Note: the PDK is modified. The flow below ran on ASAP7 with modified .lib files, in which the cells' delays, pin capacitances and power were randomly rescaled. The results are therefore not those of the original ASAP7. The other PDK files (.lef, .gds, wire RC) are unchanged.

--- src/rtl/axi_sram_slave.sv ---
// axi_sram_slave: AXI4 INCR-word burst slave driving a 1-cycle-latency single-port SRAM.
// Define AXI_SRAM_SLVERR_EN to answer non-word-size or non-INCR bursts with SLVERR.
module axi_sram_slave #(
    parameter int ID_W   = 8,
    parameter int ADDR_W = 14
) (
    input  logic              clk,
    input  logic              rst,
    input  logic [ID_W-1:0]   ARID,
    input  logic [31:0]       ARADDR,
    input  logic [3:0]        ARLEN,
    input  logic [2:0]        ARSIZE,
    input  logic [1:0]        ARBURST,
    input  logic              ARVALID,
    output logic              ARREADY,
    output logic [ID_W-1:0]   RID,
    output logic [31:0]       RDATA,
    output logic [1:0]        RRESP,
    output logic              RLAST,
    output logic              RVALID,
    input  logic              RREADY,
    input  logic [ID_W-1:0]   AWID,
    input  logic [31:0]       AWADDR,
    input  logic [3:0]        AWLEN,
    input  logic [2:0]        AWSIZE,
    input  logic [1:0]        AWBURST,
    input  logic              AWVALID,
    output logic              AWREADY,
    input  logic [31:0]       WDATA,
    input  logic [3:0]        WSTRB,
    input  logic              WLAST,
    input  logic              WVALID,
    output logic              WREADY,
    output logic [ID_W-1:0]   BID,
    output logic [1:0]        BRESP,
    output logic              BVALID,
    input  logic              BREADY,
    output logic              sram_cs,
    output logic [3:0]        sram_we,
    output logic [ADDR_W-1:0] sram_addr,
    output logic [31:0]       sram_wdata,
    input  logic [31:0]       sram_rdata
);
    typedef enum logic [2:0] {IDLE, R_WAIT, R_VALID, W_DATA, W_RESP} state_t;
    state_t            state_q, state_d;
    logic [ID_W-1:0]   id_q, id_d;
    logic [ADDR_W-1:0] addr_q, addr_d, addr_inc;
    logic [3:0]        len_q, len_d, beat_q, beat_d;
    logic [31:0]       rdata_q, rdata_d;
    logic              err_q, err_d, ar_err, aw_err, unused_ok;
    assign addr_inc = addr_q + ADDR_W'(1);
`ifdef AXI_SRAM_SLVERR_EN
    assign ar_err = (ARSIZE != 3'b010) || (ARBURST != 2'b01);
    assign aw_err = (AWSIZE != 3'b010) || (AWBURST != 2'b01);
`else
    assign ar_err = 1'b0;
    assign aw_err = 1'b0;
`endif
    // AWLEN is not tracked: write bursts end on WLAST alone
    assign unused_ok = ^{ARADDR[31:ADDR_W+2], ARADDR[1:0], AWADDR[31:ADDR_W+2], AWADDR[1:0],
                         ARSIZE, ARBURST, AWSIZE, AWBURST, AWLEN};
    always_ff @(posedge clk) begin
        if (rst) begin
            state_q <= IDLE;
            id_q    <= '0;
            addr_q  <= '0;
            len_q   <= '0;
            beat_q  <= '0;
            rdata_q <= '0;
            err_q   <= 1'b0;
        end else begin
            state_q <= state_d;
            id_q    <= id_d;
            addr_q  <= addr_d;
            len_q   <= len_d;
            beat_q  <= beat_d;
            rdata_q <= rdata_d;
            err_q   <= err_d;
        end
    end
    always_comb begin
        state_d    = state_q;
        id_d       = id_q;
        addr_d     = addr_q;
        len_d      = len_q;
        beat_d     = beat_q;
        rdata_d    = rdata_q;
        err_d      = err_q;
        ARREADY    = 1'b0;
        AWREADY    = 1'b0;
        WREADY     = 1'b0;
        RID        = '0;
        RDATA      = '0;
        RRESP      = 2'b00;
        RLAST      = 1'b0;
        RVALID     = 1'b0;
        BID        = '0;
        BRESP      = 2'b00;
        BVALID     = 1'b0;
        sram_cs    = 1'b0;
        sram_we    = 4'b0000;
        sram_addr  = '0;
        sram_wdata = '0;
        // every output is forced low while reset is held, even before the state register clears
        if (!rst) begin
            case (state_q)
                IDLE: begin
                    ARREADY = 1'b1;
                    AWREADY = ~ARVALID;
                    if (ARVALID) begin
                        id_d      = ARID;
                        len_d     = ARLEN;
                        beat_d    = '0;
                        err_d     = ar_err;
                        addr_d    = ARADDR[ADDR_W+1:2];
                        sram_cs   = ~ar_err;
                        sram_addr = ARADDR[ADDR_W+1:2];
                        state_d   = R_WAIT;
                    end else if (AWVALID) begin
                        id_d    = AWID;
                        err_d   = aw_err;
                        addr_d  = AWADDR[ADDR_W+1:2];
                        state_d = W_DATA;
                    end
                end
                R_WAIT: begin
                    rdata_d = err_q ? '0 : sram_rdata;
                    state_d = R_VALID;
                end
                R_VALID: begin
                    RVALID = 1'b1;
                    RID    = id_q;
                    RDATA  = rdata_q;
                    RRESP  = err_q ? 2'b10 : 2'b00;
                    RLAST  = beat_q == len_q;
                    if (RREADY) begin
                        state_d = RLAST ? IDLE : R_WAIT;
                        if (!RLAST) begin
                            beat_d    = beat_q + 4'd1;
                            addr_d    = addr_inc;
                            sram_cs   = ~err_q;
                            sram_addr = addr_inc;
                        end
                    end
                end
                W_DATA: begin
                    WREADY = 1'b1;
                    if (WVALID) begin
                        sram_cs    = ~err_q;
                        sram_we    = err_q ? 4'b0000 : WSTRB;
                        sram_wdata = WDATA;
                        sram_addr  = addr_q;
                        addr_d     = addr_inc;
                        state_d    = WLAST ? W_RESP : W_DATA;
                    end
                end
                W_RESP: begin
                    BVALID  = 1'b1;
                    BID     = id_q;
                    BRESP   = err_q ? 2'b10 : 2'b00;
                    state_d = BREADY ? IDLE : W_RESP;
                end
                default: state_d = IDLE;
            endcase
        end
    end
endmodule

--- config.mk ---
export PLATFORM = asap7
export DESIGN_NAME = axi_sram_slave
export DESIGN_NICKNAME = d
export VERILOG_FILES = /design/src/rtl/axi_sram_slave.sv
export SDC_FILE = /design/constraint.sdc
export NUM_CORES = 1
export LEC_CHECK = 0
export BC_NLDM_LIB_FILES = /design/modified/asap7sc7p5t_AO_RVT_FF_nldm_211120.lib /design/modified/asap7sc7p5t_INVBUF_RVT_FF_nldm_220122.lib /design/modified/asap7sc7p5t_OA_RVT_FF_nldm_211120.lib /design/modified/asap7sc7p5t_SIMPLE_RVT_FF_nldm_211120.lib /design/modified/asap7sc7p5t_SEQ_RVT_FF_nldm_220123.lib
export BUFFER_PORTS_ARGS = -buffer_cell BUFx2_ASAP7_75t_R
export CAP_MARGIN = 30
export CELL_PAD_IN_SITES_DETAIL_PLACEMENT = 1
export CELL_PAD_IN_SITES_GLOBAL_PLACEMENT = 2
export CORE_MARGIN = 1.5
export CORE_UTILIZATION = 29
export CORNER = BC
export DETAILED_ROUTE_END_ITERATION = 8
export PLACE_DENSITY_LB_ADDON = 0.1
export SLEW_MARGIN = 10
export SYNTH_ARGS = -nofsm -noshare
export SYNTH_HDL_FRONTEND = slang
export SYNTH_SLANG_ARGS = --single-unit
--- constraint.sdc ---
# times in ps, capacitances in fF
create_clock -name clk -period 630 [get_ports clk]
set_clock_uncertainty 20 [all_clocks]
set_input_delay 126 -clock clk [delete_from_list [all_inputs] [get_ports clk]]
set_output_delay 126 -clock clk [all_outputs]
set_load 1 [all_outputs]
--- asap7_excerpts/config.mk ---
# Some lines of asap7/config.mk
# The design's config.mk overrides what is set with ?=.
export DONT_USE_CELLS          = *x1p*_ASAP7* *xp*_ASAP7*
export DONT_USE_CELLS          += SDF* ICG*
export IO_PLACER_H             ?= M4
export IO_PLACER_V             ?= M5
export PLACE_DENSITY ?= 0.60
export MIN_ROUTING_LAYER       ?= M2
export MIN_CLK_ROUTING_LAYER   ?= M4
export MAX_ROUTING_LAYER       ?= M7
--- asap7_excerpts/tech.lef ---
# Some lines of asap7/lef/asap7_tech_1x_201209.lef
LAYER M1
  TYPE ROUTING ;
  DIRECTION VERTICAL ;
  PITCH 0.036 ;
  WIDTH 0.018 ;
END M1
LAYER M2
  TYPE ROUTING ;
  DIRECTION HORIZONTAL ;
  WIDTH 0.018 ;
  PITCH 0.045 0.036 ;
END M2
LAYER M3
  TYPE ROUTING ;
  DIRECTION VERTICAL ;
  PITCH 0.036 ;
  WIDTH 0.018 ;
END M3
LAYER M4
  TYPE ROUTING ;
  DIRECTION HORIZONTAL ;
  PITCH 0.048 ;
  WIDTH 0.024 ;
END M4
LAYER M5
  TYPE ROUTING ;
  DIRECTION VERTICAL ;
  PITCH 0.048 ;
  WIDTH 0.024 ;
END M5
LAYER M6
  TYPE ROUTING ;
  DIRECTION HORIZONTAL ;
  PITCH 0.064 ;
  WIDTH 0.032 ;
END M6
LAYER M7
  TYPE ROUTING ;
  DIRECTION VERTICAL ;
  PITCH 0.064 ;
  WIDTH 0.032 ;
  TYPE ROUTING ;
  DIRECTION VERTICAL ;
END M7
# Some lines of asap7/lef/asap7sc7p5t_28_R_1x_220121a.lef
SITE asap7sc7p5t
  CLASS CORE ;
  SIZE 0.054 BY 0.270 ;
END asap7sc7p5t
--- asap7_excerpts/setRC.tcl ---
# Some lines of asap7/setRC.tcl
# kohm/um and fF/um, for estimates until the routed wires are extracted.
set_layer_rc -layer M2 -resistance 4.62311E-02 -capacitance 1.84542E-01
set_layer_rc -layer M3 -resistance 3.63251E-02 -capacitance 1.53955E-01
set_layer_rc -layer M4 -resistance 2.03083E-02 -capacitance 1.89434E-01
set_layer_rc -layer M5 -resistance 1.93005E-02 -capacitance 1.71593E-01
set_layer_rc -layer M6 -resistance 1.18619E-02 -capacitance 1.76146E-01
set_layer_rc -layer M7 -resistance 1.25311E-02 -capacitance 1.47030E-01
set_wire_rc -signal -resistance 3.23151E-02 -capacitance 1.73323E-01
set_wire_rc -clock -resistance 5.13971E-02 -capacitance 1.44549E-01
--- asap7_excerpts/modified/cells.lib ---
/* Modified .lib (not the original ASAP7 values) */
/* Excerpt of the modified library that the flow read. Cells: for some kinds of gate, the type with
   the most total area after synthesis of run 1. Some cells of the worst setup path after layout of
   run 1 are included. Some of that path's arcs have their delay table, with only the index points
   near the path's slews and loads. The other tables are samples, cut to their first index points.
   Units and nominal conditions, the same in each file, are given once. Other cells, attributes and
   tables are omitted. */
/* /design/modified/asap7sc7p5t_AO_RVT_FF_nldm_211120.lib (modified) */
library (asap7sc7p5t_AO_RVT_FF_nldm_211120) {
  delay_model : table_lookup;
  capacitive_load_unit (1,ff);
  leakage_power_unit : "1pW";
  time_unit : "1ps";
  voltage_unit : "1V";
  nom_voltage : 0.77;
  lu_table_template (delay_template_7x7_x1) {
    variable_1 : input_net_transition;
    variable_2 : total_output_net_capacitance;
  }
  cell (AO21x1_ASAP7_75t_R) {
    area : 0.08748;
    leakage_power () {
      value : 45.9285;
    }
    pin (Y) {
      direction : output;
      function : "(A1 * A2) + (B)";
      timing () {
        related_pin : "A2";
        timing_sense : positive_unate;
        timing_type : combinational;
        cell_rise (delay_template_7x7_x1) {
          index_1 ("5, 10, 20");
          index_2 ("0.72, 1.44");
          values ( \
            "16.4794, 19.499", \
            "18.3181, 21.3336", \
            "21.2046, 24.2939" \
          );
        }
      }
    }
    pin (A1) {
      direction : input;
      capacitance : 0.694409;
    }
    pin (A2) {
      direction : input;
      capacitance : 0.710274;
    }
    pin (B) {
      direction : input;
      capacitance : 0.710599;
    }
  }
}
/* /design/modified/asap7sc7p5t_INVBUF_RVT_FF_nldm_220122.lib (modified) */
library (asap7sc7p5t_INVBUF_RVT_FF_nldm_211120) {
  lu_table_template (delay_template_7x7_x1) {
    variable_1 : input_net_transition;
    variable_2 : total_output_net_capacitance;
  }
  cell (BUFx2_ASAP7_75t_R) {
    area : 0.0729;
    leakage_power () {
      value : 86.9786;
    }
    pin (Y) {
      direction : output;
      function : "A";
      timing () {
        related_pin : "A";
        timing_sense : positive_unate;
        timing_type : combinational;
        cell_rise (delay_template_7x7_x1) {
          index_1 ("5, 10, 20, 40");
          index_2 ("1.44, 2.88, 5.76");
          values ( \
            "22.3294, 26.3537, 33.4896", \
            "25.0125, 29.0265, 36.1668", \
            "29.7674, 33.7563, 40.8785", \
            "36.2228, 40.3402, 47.4858" \
          );
        }
      }
    }
    pin (A) {
      direction : input;
      capacitance : 0.611665;
    }
  }
  cell (INVx1_ASAP7_75t_R) {
    area : 0.04374;
    leakage_power () {
      value : 17.2866;
    }
    pin (Y) {
      direction : output;
      function : "!A";
      timing () {
        related_pin : "A";
        timing_sense : negative_unate;
        timing_type : combinational;
        cell_fall (delay_template_7x7_x1) {
          index_1 ("80, 160, 320");
          index_2 ("1.44, 2.88, 5.76");
          values ( \
            "27.2662, 39.6347, 58.7844", \
            "33.9981, 50.5938, 75.6421", \
            "40.8453, 63.1113, 97.3223" \
          );
        }
      }
    }
    pin (A) {
      direction : input;
      capacitance : 0.957202;
    }
  }
}
/* /design/modified/asap7sc7p5t_OA_RVT_FF_nldm_211120.lib (modified) */
library (asap7sc7p5t_OA_RVT_FF_nldm_211120) {
  lu_table_template (delay_template_7x7_x1) {
    variable_1 : input_net_transition;
    variable_2 : total_output_net_capacitance;
  }
  power_lut_template (power_template_7x7_x1) {
    variable_1 : input_transition_time;
    variable_2 : total_output_net_capacitance;
  }
  cell (OA211x2_ASAP7_75t_R) {
    area : 0.11664;
    leakage_power () {
      value : 80.2051;
    }
    pin (Y) {
      direction : output;
      function : "(A1 * B * C) + (A2 * B * C)";
      timing () {
        related_pin : "A1";
        timing_sense : positive_unate;
        timing_type : combinational;
        cell_rise (delay_template_7x7_x1) {
          index_1 ("5, 10");
          index_2 ("1.44, 2.88, 5.76");
          values ( \
            "17.8103, 20.464, 24.847", \
            "19.1164, 21.6821, 26.0861" \
          );
        }
      }
      internal_power () {
        related_pin : "C";
        when : "(!A1 * A2 * B)";
        rise_power (power_template_7x7_x1) {
          index_1 ("5, 10, 20");
          index_2 ("1.44, 2.88, 5.76");
          values ( \
            "0.13061, 0.134025, 0.13928", \
            "0.129399, 0.132698, 0.137999", \
            "0.127896, 0.130683, 0.132308" \
          );
        }
      }
    }
    pin (A1) {
      direction : input;
      capacitance : 0.519519;
    }
    pin (A2) {
      direction : input;
      capacitance : 0.547602;
    }
    pin (B) {
      direction : input;
      capacitance : 0.419536;
    }
    pin (C) {
      direction : input;
      capacitance : 0.429371;
    }
  }
}
/* /design/modified/asap7sc7p5t_SIMPLE_RVT_FF_nldm_211120.lib (modified) */
library (asap7sc7p5t_SIMPLE_RVT_FF_nldm_250407) {
  lu_table_template (delay_template_7x7) {
    variable_1 : input_net_transition;
    variable_2 : total_output_net_capacitance;
  }
  power_lut_template (power_template_7x7) {
    variable_1 : input_transition_time;
    variable_2 : total_output_net_capacitance;
  }
  cell (AND3x1_ASAP7_75t_R) {
    area : 0.08748;
    cell_leakage_power : 36.1101;
    leakage_power () {
      value : 36.1101;
    }
    pin (Y) {
      direction : output;
      function : "(A * B * C)";
      timing () {
        related_pin : "A";
        timing_sense : positive_unate;
        timing_type : combinational;
        cell_rise (delay_template_7x7) {
          index_1 ("40, 80, 160");
          index_2 ("0.72, 1.44, 2.88");
          values ( \
            "38.6113, 42.9791, 50.5684", \
            "46.6365, 51.0493, 58.5587", \
            "57.8724, 62.5578, 70.2167" \
          );
        }
      }
    }
    pin (A) {
      direction : input;
      capacitance : 0.777453;
    }
    pin (B) {
      direction : input;
      capacitance : 0.728812;
    }
    pin (C) {
      direction : input;
      capacitance : 0.768046;
    }
  }
  cell (NAND2x1_ASAP7_75t_R) {
    area : 0.08748;
    cell_leakage_power : 42.3532;
    leakage_power () {
      value : 42.3532;
    }
    pin (Y) {
      direction : output;
      function : "(!A) + (!B)";
      timing () {
        related_pin : "A";
        timing_sense : negative_unate;
        timing_type : combinational;
        cell_rise (delay_template_7x7) {
          index_1 ("5, 10, 20");
          index_2 ("0.72, 1.44, 2.88");
          values ( \
            "9.30593, 11.7086, 16.3792", \
            "11.2728, 13.6898, 18.3922", \
            "14.7532, 17.6291, 22.5168" \
          );
        }
      }
      internal_power () {
        related_pin : "B";
        rise_power (power_template_7x7) {
          index_1 ("5, 10, 20");
          index_2 ("0.72, 1.44");
          values ( \
            "0.145036, 0.158571", \
            "0.132281, 0.144024", \
            "0.127772, 0.134797" \
          );
        }
      }
    }
    pin (A) {
      direction : input;
      capacitance : 1.24083;
    }
    pin (B) {
      direction : input;
      capacitance : 1.24263;
    }
  }
  cell (NOR2x1_ASAP7_75t_R) {
    area : 0.08748;
    cell_leakage_power : 36.6983;
    leakage_power () {
      value : 36.6983;
    }
    pin (Y) {
      direction : output;
      function : "(!A * !B)";
      timing () {
        related_pin : "B";
        timing_sense : negative_unate;
        timing_type : combinational;
        cell_rise (delay_template_7x7) {
          index_1 ("80, 160, 320");
          index_2 ("2.88, 5.76");
          values ( \
            "28.3789, 40.9946", \
            "36.6306, 53.2503", \
            "47.5347, 69.2867" \
          );
        }
      }
    }
    pin (A) {
      direction : input;
      capacitance : 1.27464;
    }
    pin (B) {
      direction : input;
      capacitance : 1.2919;
    }
  }
  cell (OR3x1_ASAP7_75t_R) {
    area : 0.08748;
    cell_leakage_power : 55.3331;
    leakage_power () {
      value : 55.3331;
    }
    pin (Y) {
      direction : output;
      function : "(A) + (B) + (C)";
    }
    pin (A) {
      direction : input;
      capacitance : 0.875951;
    }
    pin (B) {
      direction : input;
      capacitance : 0.821671;
    }
    pin (C) {
      direction : input;
      capacitance : 0.865999;
    }
  }
  cell (OR4x1_ASAP7_75t_R) {
    area : 0.10206;
    pin (Y) {
      direction : output;
      function : "(A) + (B) + (C) + (D)";
      timing () {
        related_pin : "B";
        timing_sense : positive_unate;
        timing_type : combinational;
        cell_fall (delay_template_7x7) {
          index_1 ("20, 40, 80, 160");
          index_2 ("5.76, 11.52, 23.04");
          values ( \
            "63.9118, 85.2419, 125.919", \
            "70.1632, 91.5324, 132.237", \
            "79.8604, 101.677, 142.628", \
            "96.0408, 117.953, 159.094" \
          );
        }
      }
    }
    pin (A) {
      direction : input;
      capacitance : 0.880286;
    }
    pin (B) {
      direction : input;
      capacitance : 0.822284;
    }
    pin (C) {
      direction : input;
      capacitance : 0.820528;
    }
    pin (D) {
      direction : input;
      capacitance : 0.844794;
    }
  }
  cell (TIELOx1_ASAP7_75t_R) {
    area : 0.04374;
    cell_leakage_power : 1.58422;
    leakage_power () {
      value : 1.58422;
    }
    pin (L) {
      direction : output;
      function : "0";
    }
  }
  cell (XNOR2x2_ASAP7_75t_R) {
    area : 0.16038;
    cell_leakage_power : 97.25;
    leakage_power () {
      value : 97.25;
    }
    pin (Y) {
      direction : output;
      function : "(A * B) + (!A * !B)";
      timing () {
        related_pin : "A";
        timing_sense : non_unate;
        timing_type : combinational;
        cell_rise (delay_template_7x7) {
          index_1 ("5, 10, 20");
          index_2 ("1.44, 2.88, 5.76");
          values ( \
            "25.2971, 28.0633, 33.0297", \
            "26.7067, 29.4795, 34.4408", \
            "29.1737, 31.943, 36.9172" \
          );
        }
      }
    }
    pin (A) {
      direction : input;
      capacitance : 1.40691;
    }
    pin (B) {
      direction : input;
      capacitance : 1.31864;
    }
  }
}
/* /design/modified/asap7sc7p5t_SEQ_RVT_FF_nldm_220123.lib (modified) */
library (asap7sc7p5t_SEQ_RVT_FF_nldm_220123) {
  lu_table_template (delay_template_7x7) {
    variable_1 : input_net_transition;
    variable_2 : total_output_net_capacitance;
  }
  power_lut_template (passive_power_template_7x1) {
    variable_1 : input_transition_time;
  }
  cell (DFFHQNx1_ASAP7_75t_R) {
    area : 0.2916;
    leakage_power () {
      value : 103.982;
    }
    pin (QN) {
      direction : output;
      function : "IQN";
      timing () {
        related_pin : "CLK";
        timing_sense : non_unate;
        timing_type : rising_edge;
        cell_rise (delay_template_7x7) {
          index_1 ("10, 20, 40");
          index_2 ("11.52, 23.04");
          values ( \
            "77.4824, 111.525", \
            "80.3553, 114.408", \
            "84.509, 118.567" \
          );
        }
      }
    }
    pin (CLK) {
      direction : input;
      capacitance : 0.53245;
      internal_power () {
        when : "(!D * !QN)";
        fall_power (passive_power_template_7x1) {
          index_1 ("5, 10, 20");
          values ( \
            "0.58395, 0.579237, 0.575042" \
          );
        }
      }
    }
    pin (D) {
      direction : input;
      capacitance : 0.633777;
    }
    ff (IQN,IQNN) {
      clocked_on : "CLK";
      next_state : "!D";
    }
  }
}
Results with the modified .lib:
---- Use of the excerpt's cells after synthesis of run 1 ----
cells by type
  cell type                      count  total area (um2)
  DFFHQNx1                       65     18.954
  OA211x2                        53     6.182
  NAND2x1                        64     5.599
  NOR2x1                         64     5.599
  AND3x1                         50     4.374
  BUFx2                          41     2.989
  AO21x1                         33     2.887
  OR3x1                          18     1.575
  INVx1                          25     1.094
  OR4x1                          10     1.021
  XNOR2x2                        6      0.962
  TIELOx1                        1      0.044
  types not in the excerpt (32)  135    15.440
  all cells                      565    66.718

---- Worst setup path after layout of run 1, arc by arc ----
With extracted wires. A load is pins plus wire; the timer also models wire resistance, so a delay can differ from the table's value at that load.
start of the path
  path kind ............................... register -> output
  clock arrival at the launching flip-flop .. 86.8 ps
arc by arc
  cell type  arc        edges         input wire delay (ps)  input slew (ps)  load (fF)  cell delay (ps)
  DFFHQNx1   CLK to QN  rise to rise  0.0                    28.8             12.55      84.4
  INVx1      A to Y     rise to fall  1.4                    93.5             4.97       55.9
  OR4x1      B to Y     fall to fall  0.2                    76.7             11.52      100.0
  NOR2x1     B to Y     fall to rise  1.7                    99.8             5.57       42.8
  AND3x1     A to Y     rise to rise  0.9                    58.9             0.84       43.1
  AO21x1     A2 to Y    rise to rise  0.1                    17.5             0.74       20.5
  BUFx2      A to Y     rise to rise  0.1                    12.1             1.30       25.6
end of the path
  data arrival time ....................... 463.6 ps
  data required time ...................... 484.0 ps
  path slack .............................. 20.4 ps

Results with the modified .lib:
==> metrics.md, run 1 <==
| Metric | Value |
|---|---|
| Drt pass-1 iters | `3` |
| Yosys reg bits | `65` |
| DP Area | `82.8 µm²` |
| Num CTS Buffers | `9` |
| WL/cell | `2.57 µm` |
| CTS sink cnt | `65` |
| Nets | `932` |
| Outcome | `finished, final reports clean` |
| Initial DRC Count | `156` |
| Critical path's largest stage delay | `100 ps` |
| Max Transition Viols Final | `0` |
| Placement Setup Slack | `97.1 ps` |
| Worst VDD drop | `0.00175 V` |
| Overall power | `691 µW` |
| Setup violators final | `0` |
| Unrepaired setup endpoints after global routing | `false` |
| LEAKAGE | `39.3 nW` |
| GP Congestion | `0.549` |
| CTS root buffer | `BUFx4` |
| Routed Antenna Nets | `0` |
| Critical Path Start Type | `flip-flop` |
| Critical-path cell list | `INVx1 -> OR4x1 -> NOR2x1 -> AND3x1 -> AO21x1 -> BUFx2` |
| Post-CTS Hold Fix Bufs | `0` |
| Crit Path Class | `flip-flop to primary output` |
| Worst-Margin Slew | `168 ps` |
| Netlist cell types | `44` |
| Worst reg-to-reg setup slack | `238 ps` |
| Core Region | `225 µm²` |
| Final hold vios | `0` |
| Worst EP arrival | `464 ps` |
| Clk buf depth | `2` |
| Area Overhead vs Synth | `26.5%` |
| Placed cell count | `857` |
| Max Fclk | `1.64 GHz` |
| Antenna Cells | `0` |
| Routed WL | `2240 µm` |
| Clock-pin slew on the worst setup and hold paths | `29 ps` |
| Min Tclk post-route | `610 ps` |
| Clock Latency Late Sink | `88 ps` |
| Sequential share of the synthesized area | `28.4%` |
| Power Dens Cells | `8200 nW/µm²` |
| Fillers | `1489` |
| Final instance area | `84.4 µm²` |
| Setup bufs post-CTS | `0` |
| Final hold slack | `31.0 ps` |
| Most frequent cells in the layout | `BUFx2 (230), DFFHQNx1 (65), NOR2x1 (64)` |
| Share of synthesized registers carrying an async set or reset | `0%` |
| CP max-delay cell | `OR4x1` |
| Number of core rows | `55` |
| Vias per Instance | `6.97` |
| Number of port buffers | `228` |
| DIE HEIGHT | `18.2 µm` |
| DRC violations left | `0` |
| Die width | `18.2 µm` |
| Synth Instances | `565` |
| Slew headroom | `47.4%` |
| Yosys warnings | `1` |
| IO Count | `283` |
| Max H-tree Level | `3` |
| Period Utilization, post-route | `96.8%` |
| Vias in the first global route | `6036` |
| Total gr overflow | `0` |
| Max Cap Viol | `0` |
| CTS tree | `built` |
| Crit path capture type | `primary output` |
| Max FO, Critical Path | `12` |
| Worst setup margin | `20.4 ps` |
| Layout cell share with drive strength beyond 1 | `50.1%` |
| Initial Util | `29.7%` |
| # resized after CTS | `0` |
| Setup TNS | `0 ps` |
| R2r worst-path depth | `7` |
| Min-Delay Path Class | `flip-flop to flip-flop` |
| Commonest non-fill, non-tap cell in the layout | `BUFx2` |
| Total Routing Usage GR | `8.03%` |
| Worst Path Required | `484 ps` |
| Top_reg_cell synth | `DFFHQNx1` |
| Pin count of the biggest net entering global routing | `64` |
| Vias | `6079` |
| Hold Crit Depth | `1` |
| Syn_area_per_cell | `0.118 µm²` |
| Non-Filler Instances | `872` |
| Die area | `330 µm²` |
| Hpwl dp | `1740 µm` |
| Layout Utilization | `37.6%` |
| Post-Syn Area | `66.7 µm²` |
| First-pass GRT wire length | `3330 µm` |
synth_stat cells (2+ instances only):
library cell | count | area [µm²]
OA222x2 | 2 | 0.350
OA21x2 | 8 | 0.816
OR3x1 | 18 | 1.57
XNOR2x2 | 6 | 0.962
OA211x2 | 53 | 6.18
NAND2x1 | 64 | 5.60
DFFHQNx1 | 65 | 19.0
AO21x1 | 33 | 2.89
AND3x1 | 50 | 4.37
BUFx3 | 11 | 0.962
AOI211x1 | 3 | 0.525
INVx1 | 25 | 1.09
AND4x1 | 6 | 0.612
BUFx2 | 41 | 2.99
OAI21x1 | 7 | 0.816
AOI21x1 | 2 | 0.233
NOR3x1 | 3 | 0.481
OAI22x1 | 3 | 0.437
NOR2x1 | 64 | 5.60
OR2x2 | 10 | 0.875
AO221x1 | 7 | 1.02
OA22x2 | 2 | 0.292
BUFx6f | 8 | 1.17
AND2x2 | 30 | 2.62
OR4x1 | 10 | 1.02
AO32x1 | 16 | 1.87
cell type report:
| cell class | instances | area, µm² | share of cell area (%) |
|---|---|---|---|
| Tap cell | 110 | 3.21 | 3.80 |
| Sequential cell | 65 | 19.0 | 22.5 |
| Tie cell | 4 | 0.175 | 0.207 |
| Inverter | 28 | 1.33 | 1.57 |
| Timing Repair Buffer | 240 | 17.9 | 21.2 |
| Multi-Input combinational cell | 410 | 41.3 | 48.9 |
| Clock inverter | 2 | 0.131 | 0.156 |
| Clock buffer | 13 | 1.41 | 1.68 |
kinds of logic after synthesis:
kind of cell / count (synthesis) / share of synthesized area (%)
simple gates: 260 / 35.3
other cells: 1 / 0.0656
flops: 65 / 28.4
xor+xnor: 8 / 1.94
buf+inv: 89 / 9.81
compound gates: 142 / 24.5
registers in the layout (all words and copies together) (netlist names):
name	flops
id_q	8
rdata_q	32
len_q	4
beat_q	4
state_q	3
addr_q	14
routing by layer:
layer	vias to the layer above	global-route usage (%)	wire length [µm]
M7	-	0	0
M6	0	0	0
M5	0	3.51	159
M4	135	3.78	237
M3	374	15.0	985
M2	3210	17.2	858
M1	2360	-	-
final timing paths:
| kind | startpoint | end |
|---|---|---|
| worst min register to register | beat_q[2] | beat_q[2] |
| worst min-delay path | beat_q[2] | beat_q[2] |
| worst max register to register | state_q[2] | beat_q[1] |
| worst max-delay path | state_q[0] | sram_addr[6] |
worst max-delay path: cells and delay by family, from the launching register on:
kind / cells / cell delay [ps]
AO/OA/AOI/OAI: 1 / 21
buffers and inverters: 2 / 81
flip-flops: 1 / 84
AND/OR/NAND/NOR: 3 / 186
power breakdown:
| part | leakage (nW) | switching, mW | internal, mW |
|---|---|---|---|
| clock | 1.12 | 0.0595 | 0.0346 |
| sequential | 7.27 | 0.0714 | 0.196 |
| combinational | 30.9 | 0.207 | 0.122 |
| total | 39.3 | 0.338 | 0.353 |
Power figures use the tool's default switching activity.
==> run 2, diff against run 1 <==
- ABC_AREA: unset -> 1
- CORE_UTILIZATION: 29 -> 30
Results with the modified .lib:
==> run 2 against run 1 <==
Final area rose by 5.7%; global-route usage decreased by 0.43 points; maximum frequency increased by 0.34%; highest routed layer unchanged.
==> metrics.md, run 2 <==
| Metric | Value |
|---|---|
| GP Congestion | `0.527 (was 0.549)` |
| Top Registers | `rdata_q: 32 flops, addr_q: 14 flops, id_q: 8 flops (unchanged)` |
| Critical path's top delay family | `buffers and inverters (was simple AND/OR/NAND/NOR gates)` |
| Core Region | `232 µm² (was 225 µm²)` |
| LEAKAGE | `40.1 nW (was 39.3 nW)` |
| Max FO, Critical Path | `32 (was 12)` |
| Sequential Power Share | `34.1% (was 38.7%)` |
| # resized after CTS | `0 (unchanged)` |
| Setup violators final | `0 (unchanged)` |
| First-pass GRT wire length | `3300 µm (was 3330 µm)` |
| Netlist cell types | `34 (was 44)` |
| Setup TNS | `0 ps (unchanged)` |
| Post-CTS Hold Fix Bufs | `0 (unchanged)` |
| Clock-pin slew on the worst setup and hold paths | `38 ps (was 29 ps)` |
| Sw power | `453 µW (was 338 µW)` |
| Max H-tree Level | `3 (unchanged)` |
| Synth Instances | `599 (was 565)` |
| Vias in the first global route | `6102 (was 6036)` |
| Routed Antenna Nets | `0 (unchanged)` |
| CP max-delay cell | `DFFHQNx1 (was OR4x1)` |
| Outcome | `finished, final reports clean (unchanged)` |
| Power Dens Cells | `9260 nW/µm² (was 8200 nW/µm²)` |
| Setup bufs post-CTS | `0 (unchanged)` |
| Yosys top cell area share | `26.7% (was 28.4%)` |
| Max Transition Viols Final | `0 (unchanged)` |
| CTS tree | `built (unchanged)` |
| Vias per Instance | `6.54 (was 6.97)` |
| Worst-Margin Slew | `207 ps (was 168 ps)` |
| Die area | `338 µm² (was 330 µm²)` |
| Max FFs per register | `32 (unchanged)` |
| Layout cell share with drive strength beyond 1 | `47.8% (was 50.1%)` |
| Total Routing Usage GR | `7.61% (was 8.03%)` |
| Worst setup margin | `22.5 ps (was 20.4 ps)` |
| Initial Util | `30.6% (was 29.7%)` |
| Final hold vios | `0 (unchanged)` |
| Min-Delay Path Class | `input pin to flip-flop (was flip-flop to flip-flop)` |
| Drt pass-1 iters | `4 (was 3)` |
| Min Tclk post-route | `608 ps (was 610 ps)` |
| Num CTS Buffers | `9 (unchanged)` |
| Vias | `6001 (was 6079)` |
| DP Area | `87.6 µm² (was 82.8 µm²)` |
| CTS root buffer | `BUFx4 (unchanged)` |
| Number of core rows | `56 (was 55)` |
| Die width | `18.4 µm (was 18.2 µm)` |
| Most frequent cells in the layout | `BUFx2 (228), NOR2x1 (91), NAND2x1 (87) (was BUFx2 (230), DFFHQNx1 (65), NOR2x1 (64))` |
| Worst Path Required | `484 ps (about the same)` |
| DIE HEIGHT | `18.4 µm (was 18.2 µm)` |
| Top_reg_cell synth | `DFFHQNx1 (unchanged)` |
| Antenna Cells | `0 (unchanged)` |
| Yosys warnings | `1 (unchanged)` |
| Crit path capture type | `primary output (unchanged)` |
| Yosys top cell by area | `DFFHQNx1 (unchanged)` |
| DRC violations left | `0 (unchanged)` |
| Number of port buffers | `228 (unchanged)` |
| Clk buf depth | `2 (unchanged)` |
| Period Utilization, post-route | `96.4% (was 96.8%)` |
| Placement Setup Slack | `95.0 ps (was 97.1 ps)` |
| CP Buf/Inv Count | `3 (was 2)` |
| Critical-path cell list | `NAND2x2 -> NOR2x2 -> INVx3 -> NOR2x2 -> INVx3 -> NOR2x1 -> BUFx2 (was INVx1 -> OR4x1 -> NOR2x1 -> AND3x1 -> AO21x1 -> BUFx2)` |
| Most instantiated cells after synthesis | `NOR2x1 (91), NAND2x1 (87), DFFHQNx1 (65) (was DFFHQNx1 (65), NAND2x1 (64), NOR2x1 (64))` |
| Crit Path Class | `flip-flop to primary output (unchanged)` |
| Final instance area | `89.2 µm² (was 84.4 µm²)` |
| Total gr overflow | `0 (unchanged)` |
| Switching Share | `54.9% (was 48.9%)` |
| Share of synthesized registers carrying an async set or reset | `0% (unchanged)` |
| Slew headroom | `35.3% (was 47.4%)` |
| Max Cap Viol | `0 (unchanged)` |
| Worst EP arrival | `462 ps (was 464 ps)` |
| Hpwl dp | `1720 µm (was 1740 µm)` |
| Initial DRC Count | `132 (was 156)` |
| Layout Utilization | `38.4% (was 37.6%)` |
| Critical path's largest stage delay | `77 ps (was 100 ps)` |
| Post-Syn Area | `71.0 µm² (was 66.7 µm²)` |
| Area Overhead vs Synth | `25.6% (was 26.5%)` |
| Area contributors post-synth | `DFFHQNx1 (27%), NOR2x1 (11%), NAND2x1 (11%) (was DFFHQNx1 (28%), OA211x2 (9.3%), NAND2x1 (8.4%))` |
| Clock Latency Late Sink | `92 ps (was 88 ps)` |
| Max Fclk | `1.65 GHz (was 1.64 GHz)` |
| Pin count of the biggest net entering global routing | `40 (was 64)` |
| Routed WL | `2190 µm (was 2240 µm)` |
| IO Count | `283 (unchanged)` |
| Nets | `975 (was 932)` |
| Worst VDD drop | `0.00267 V (was 0.00175 V)` |
| Clock Power Share | `12.8% (was 13.6%)` |
| Overall power | `826 µW (was 691 µW)` |
| Most frequent cell after synthesis | `NOR2x1 (was DFFHQNx1)` |
| CTS sink cnt | `65 (unchanged)` |
| Comb power frac | `53.1% (was 47.7%)` |
| Register with the most flip-flops | `rdata_q (unchanged)` |
| Internal power | `372 µW (was 353 µW)` |
| Sequential share of the synthesized area | `26.7% (was 28.4%)` |
| Fillers | `1517 (was 1489)` |
| Critical Path Start Type | `flip-flop (unchanged)` |
| Syn_area_per_cell | `0.118 µm² (about the same)` |
| Worst reg-to-reg setup slack | `212 ps (was 238 ps)` |
| Commonest non-fill, non-tap cell in the layout | `BUFx2 (unchanged)` |
| Unrepaired setup endpoints after global routing | `false (unchanged)` |
| Yosys reg bits | `65 (unchanged)` |
| WL/cell | `2.38 µm (was 2.57 µm)` |
[run 2: cell count changes after synthesis, sizes merged, moves of 14 or more]
cell   previous run  this run
NAND2            65        92
OAI21             7        37
OR3              18         0
NOR2             64        99
AND2             30        14
OA21              8        22
AO21             33        12
AOI21             2        20
AO32             17         2
INV              28        49
[run 2: worst paths after layout]
| path | startpoint | to | cells after the start |
|---|---|---|---|
| worst min register to register | rdata_q[7] | rdata_q[7] | 2 |
| worst min-delay path | sram_rdata[13] | rdata_q[13] | 2 |
| worst max-delay path | state_q[0] | RDATA[27] | 7 |
| worst max register to register | state_q[2] | addr_q[8] | 8 |
[run 2: layer usage]
layer  global-route usage (%)  up-vias  wire [µm]
M1                          -     2380          -
M2                       17.1     3168        911
M3                       13.6      345        926
M4                       3.17      108        204
M5                       3.61        0        145
M6                          0        0          0
M7                          0        -          0
[run 2: final cells by class]
class,instances,area (µm²),share of cell area [%]
multi-input cells,435,45.2,50.7
flip-flops and latches,65,19.0,21.3
well taps,112,3.27,3.66
inverters,49,2.42,2.71
repair buffers,237,17.6,19.7
clock buffers,9,0.919,1.03
clock inverters,7,0.598,0.670
tie cells,4,0.175,0.196
[run 2: worst reg2reg max path, stage delays in order, from the launching register on]
cell and delay, ps:
DFFHQNx1 72, INVx3 32, NOR2x2 41, INVx3 65, NAND2x1 31, OAI21x1 43
NOR2x2 65, NAND2x1 22, AOI21x1 15
[run 2: power by group through the flow]
stage / registers (mW) / logic, mW / clock network, mW
after floorplan: 0.266 / 0.399 / 0
after global placement: 0.286 / 0.437 / 0
after detailed placement: 0.287 / 0.441 / 0
after CTS: 0.282 / 0.443 / 0.108
after global routing: 0.286 / 0.464 / 0.113
final: 0.282 / 0.438 / 0.106
[run 2: kinds of logic after synthesis]
family	synth area share, %
AO/OA/AOI/OAI	25.3
flip-flops	26.7
XOR/XNOR	2.94
buffers and inverters	9.47
other	0.0616
AND/OR/NAND/NOR	35.5
[run 2: through the flow]
stage,instances,hold WS (ps)
2_1_floorplan,602,41.5
6_report,918,35.2
3_5_place_dp,902,42.4
3_3_place_gp,902,42.3
4_1_cts,918,33.0
5_1_grt,918,28.3
==> run 3, diff against run 2 <==
- clock period: 630 -> 760 ps (I/O delays scaled with it)
Results with the modified .lib:
==> run 3 against run 2 <==
Power shrank 16%; clock power fell by 9%; utilization about the same; non-clock buffer count shrank 3; first-iteration DRC count up 6.8%; worst setup slack better by 100 ps; combinational power fell by 17%; final area barely moved; via count fell by 0.73%; final cell count shrank 0.33%; die area did not move; worst hold slack better by 9.7 ps; largest cell class unchanged; largest power group unchanged; highest routed layer unchanged.
==> metrics.md, run 3 (synthesis results as in run 2) <==
| Metric | Value |
|---|---|
| Routed Antenna Nets | `0 (unchanged)` |
| LEAKAGE | `40.3 nW (was 40.1 nW)` |
| M4 wire length | `206 µm (was 204 µm)` |
| Critical Path Start Type | `flip-flop (unchanged)` |
| Top Registers | `rdata_q: 32 flops, addr_q: 14 flops, id_q: 8 flops (unchanged)` |
| First-pass GRT wire length | `3340 µm (was 3300 µm)` |
| Area Overhead vs Synth | `25.7% (was 25.6%)` |
| Total gr overflow | `0 (unchanged)` |
| Min Tclk post-route | `634 ps` |
| Hpwl dp | `1710 µm (was 1720 µm)` |
| Routed WL | `2200 µm (was 2190 µm)` |
| Worst EP arrival | `462 ps (about the same)` |
| Worst-Margin Slew | `235 ps (was 207 ps)` |
| WL/cell | `2.40 µm (was 2.38 µm)` |
| Initial Util | `30.6% (unchanged)` |
| Commonest non-fill, non-tap cell in the layout | `BUFx2 (unchanged)` |
| Max Transition Viols Final | `0 (unchanged)` |
| Vias in the first global route | `6105 (was 6102)` |
| Register with the most flip-flops | `rdata_q (unchanged)` |
| Clock Latency Late Sink | `88 ps (was 92 ps)` |
| Worst setup margin | `126 ps (was 22.5 ps)` |
| Min-Delay Path Class | `flip-flop to flip-flop (was input pin to flip-flop)` |
| Initial DRC Count | `141 (was 132)` |
| Setup bufs post-CTS | `0 (unchanged)` |
| Worst VDD drop | `0.00189 V (was 0.00267 V)` |
| # resized after CTS | `0 (unchanged)` |
| Unrepaired setup endpoints after global routing | `false (unchanged)` |
| Max FFs per register | `32 (unchanged)` |
| Die width | `18.4 µm (unchanged)` |
| Crit Path Class | `flip-flop to primary output (unchanged)` |
| Slew headroom | `26.4% (was 35.3%)` |
| Layout Utilization | `38.5% (was 38.4%)` |
| Final hold vios | `0 (unchanged)` |
| Max Cap Viol | `0 (unchanged)` |
| CTS root buffer | `BUFx4 (unchanged)` |
| Final instance area | `89.2 µm² (about the same)` |
| Num CTS Buffers | `9 (unchanged)` |
| Worst Path Required | `588 ps (was 484 ps)` |
| WL M3 | `957 µm (was 926 µm)` |
| CTS sink cnt | `65 (unchanged)` |
| Vias | `5957 (was 6001)` |
| Power Dens Cells | `7790 nW/µm² (was 9260 nW/µm²)` |
| Non-Filler Instances | `915 (was 918)` |
| Post-CTS Hold Fix Bufs | `0 (unchanged)` |
| Clk buf depth | `2 (unchanged)` |
| GP Congestion | `0.535 (was 0.527)` |
| Number of port buffers | `228 (unchanged)` |
| Pin count of the biggest net entering global routing | `45 (was 40)` |
| Drt pass-1 iters | `3 (was 4)` |
| Number of core rows | `56 (unchanged)` |
| Clock-pin slew on the worst setup and hold paths | `34 ps (was 38 ps)` |
| Setup violators final | `0 (unchanged)` |
| Total Routing Usage GR | `7.64% (was 7.61%)` |
| IO Count | `283 (unchanged)` |
| Most frequent cells in the layout | `BUFx2 (228), NOR2x1 (91), NAND2x1 (87) (unchanged)` |
| Placed cell count | `899 (was 902)` |
| Max FO, Critical Path | `39 (was 32)` |
| Max H-tree Level | `3 (unchanged)` |
| Vias per Instance | `6.51 (was 6.54)` |
| Setup TNS | `0 ps (unchanged)` |
| Nets | `972 (was 975)` |
| DP Area | `87.3 µm² (was 87.6 µm²)` |
| Wl on M2 | `907 µm (was 911 µm)` |
| CTS tree | `built (unchanged)` |
| Layout cell share with drive strength beyond 1 | `47.6% (was 47.8%)` |
| Max Fclk | `1.58 GHz` |
| Outcome | `finished, final reports clean (unchanged)` |
| DIE HEIGHT | `18.4 µm (unchanged)` |
| DRC violations left | `0 (unchanged)` |
| Period Utilization, post-route | `83.4%` |
| Fillers | `1534 (was 1517)` |
| Antenna Cells | `0 (unchanged)` |
| Crit path capture type | `primary output (unchanged)` |
| Core Region | `232 µm² (unchanged)` |
| Worst reg-to-reg setup slack | `336 ps (was 212 ps)` |
| Die area | `338 µm² (unchanged)` |
| Placement Setup Slack | `158 ps (was 95.0 ps)` |
## run 3: changes by cell type in the layout (fill, tap and decap cells not counted), sizes merged
cell / delta
BUF: -2
INV: -1
## run 3: routing by layer
layer	track usage (%)	part of all wire, %	vias to the layer above
M5	3.01	5.9	0
M6	0	0	0
M3	14.2	44	325
M1	-	-	2374
M7	0	0	-
M2	17.0	41	3156
M4	3.25	9.4	102
## run 3: power by group
part / total, mW / switching, mW / internal, mW
sequential: 0.233 / 0.0628 / 0.171
clock: 0.0964 / 0.0623 / 0.0341
combinational: 0.365 / 0.250 / 0.115
## run 3: cell type report
cell class | count | area, µm² | area share (%)
repair buffers | 234 | 17.3 | 19.4
inverters | 49 | 2.42 | 2.71
multi-input cells | 435 | 45.2 | 50.7
tie cells | 4 | 0.175 | 0.196
clock buffers | 10 | 1.36 | 1.52
clock inverters | 6 | 0.510 | 0.572
well taps | 112 | 3.27 | 3.66
flip-flops and latches | 65 | 19.0 | 21.3
## run 3: path summary, 6_finish.rpt
check              from       endpoint  cells past startpoint
min reg2reg  rdata_q[6]     rdata_q[6]                      2
max          state_q[2]  sram_addr[13]                      8
max reg2reg  state_q[2]     addr_q[10]                      8
min          rdata_q[6]     rdata_q[6]                      2
## run 3: through the flow
step,total power [mW],hold WS (ps)
after floorplan,0.552,41.5
after global placement,0.600,42.4
after detailed placement,0.605,42.4
after CTS,0.702,44.7
after global routing,0.727,46.1
final,0.695,44.9
## run 3: critical path, cell delays in order, from the launching register on
cell	delay, ps
DFFHQNx1	71
INVx3	36
NOR3x2	28
INVx3	33
NOR2x2	48
INVx2	70
OA22x2	26
AOI21x1	10
BUFx2	35
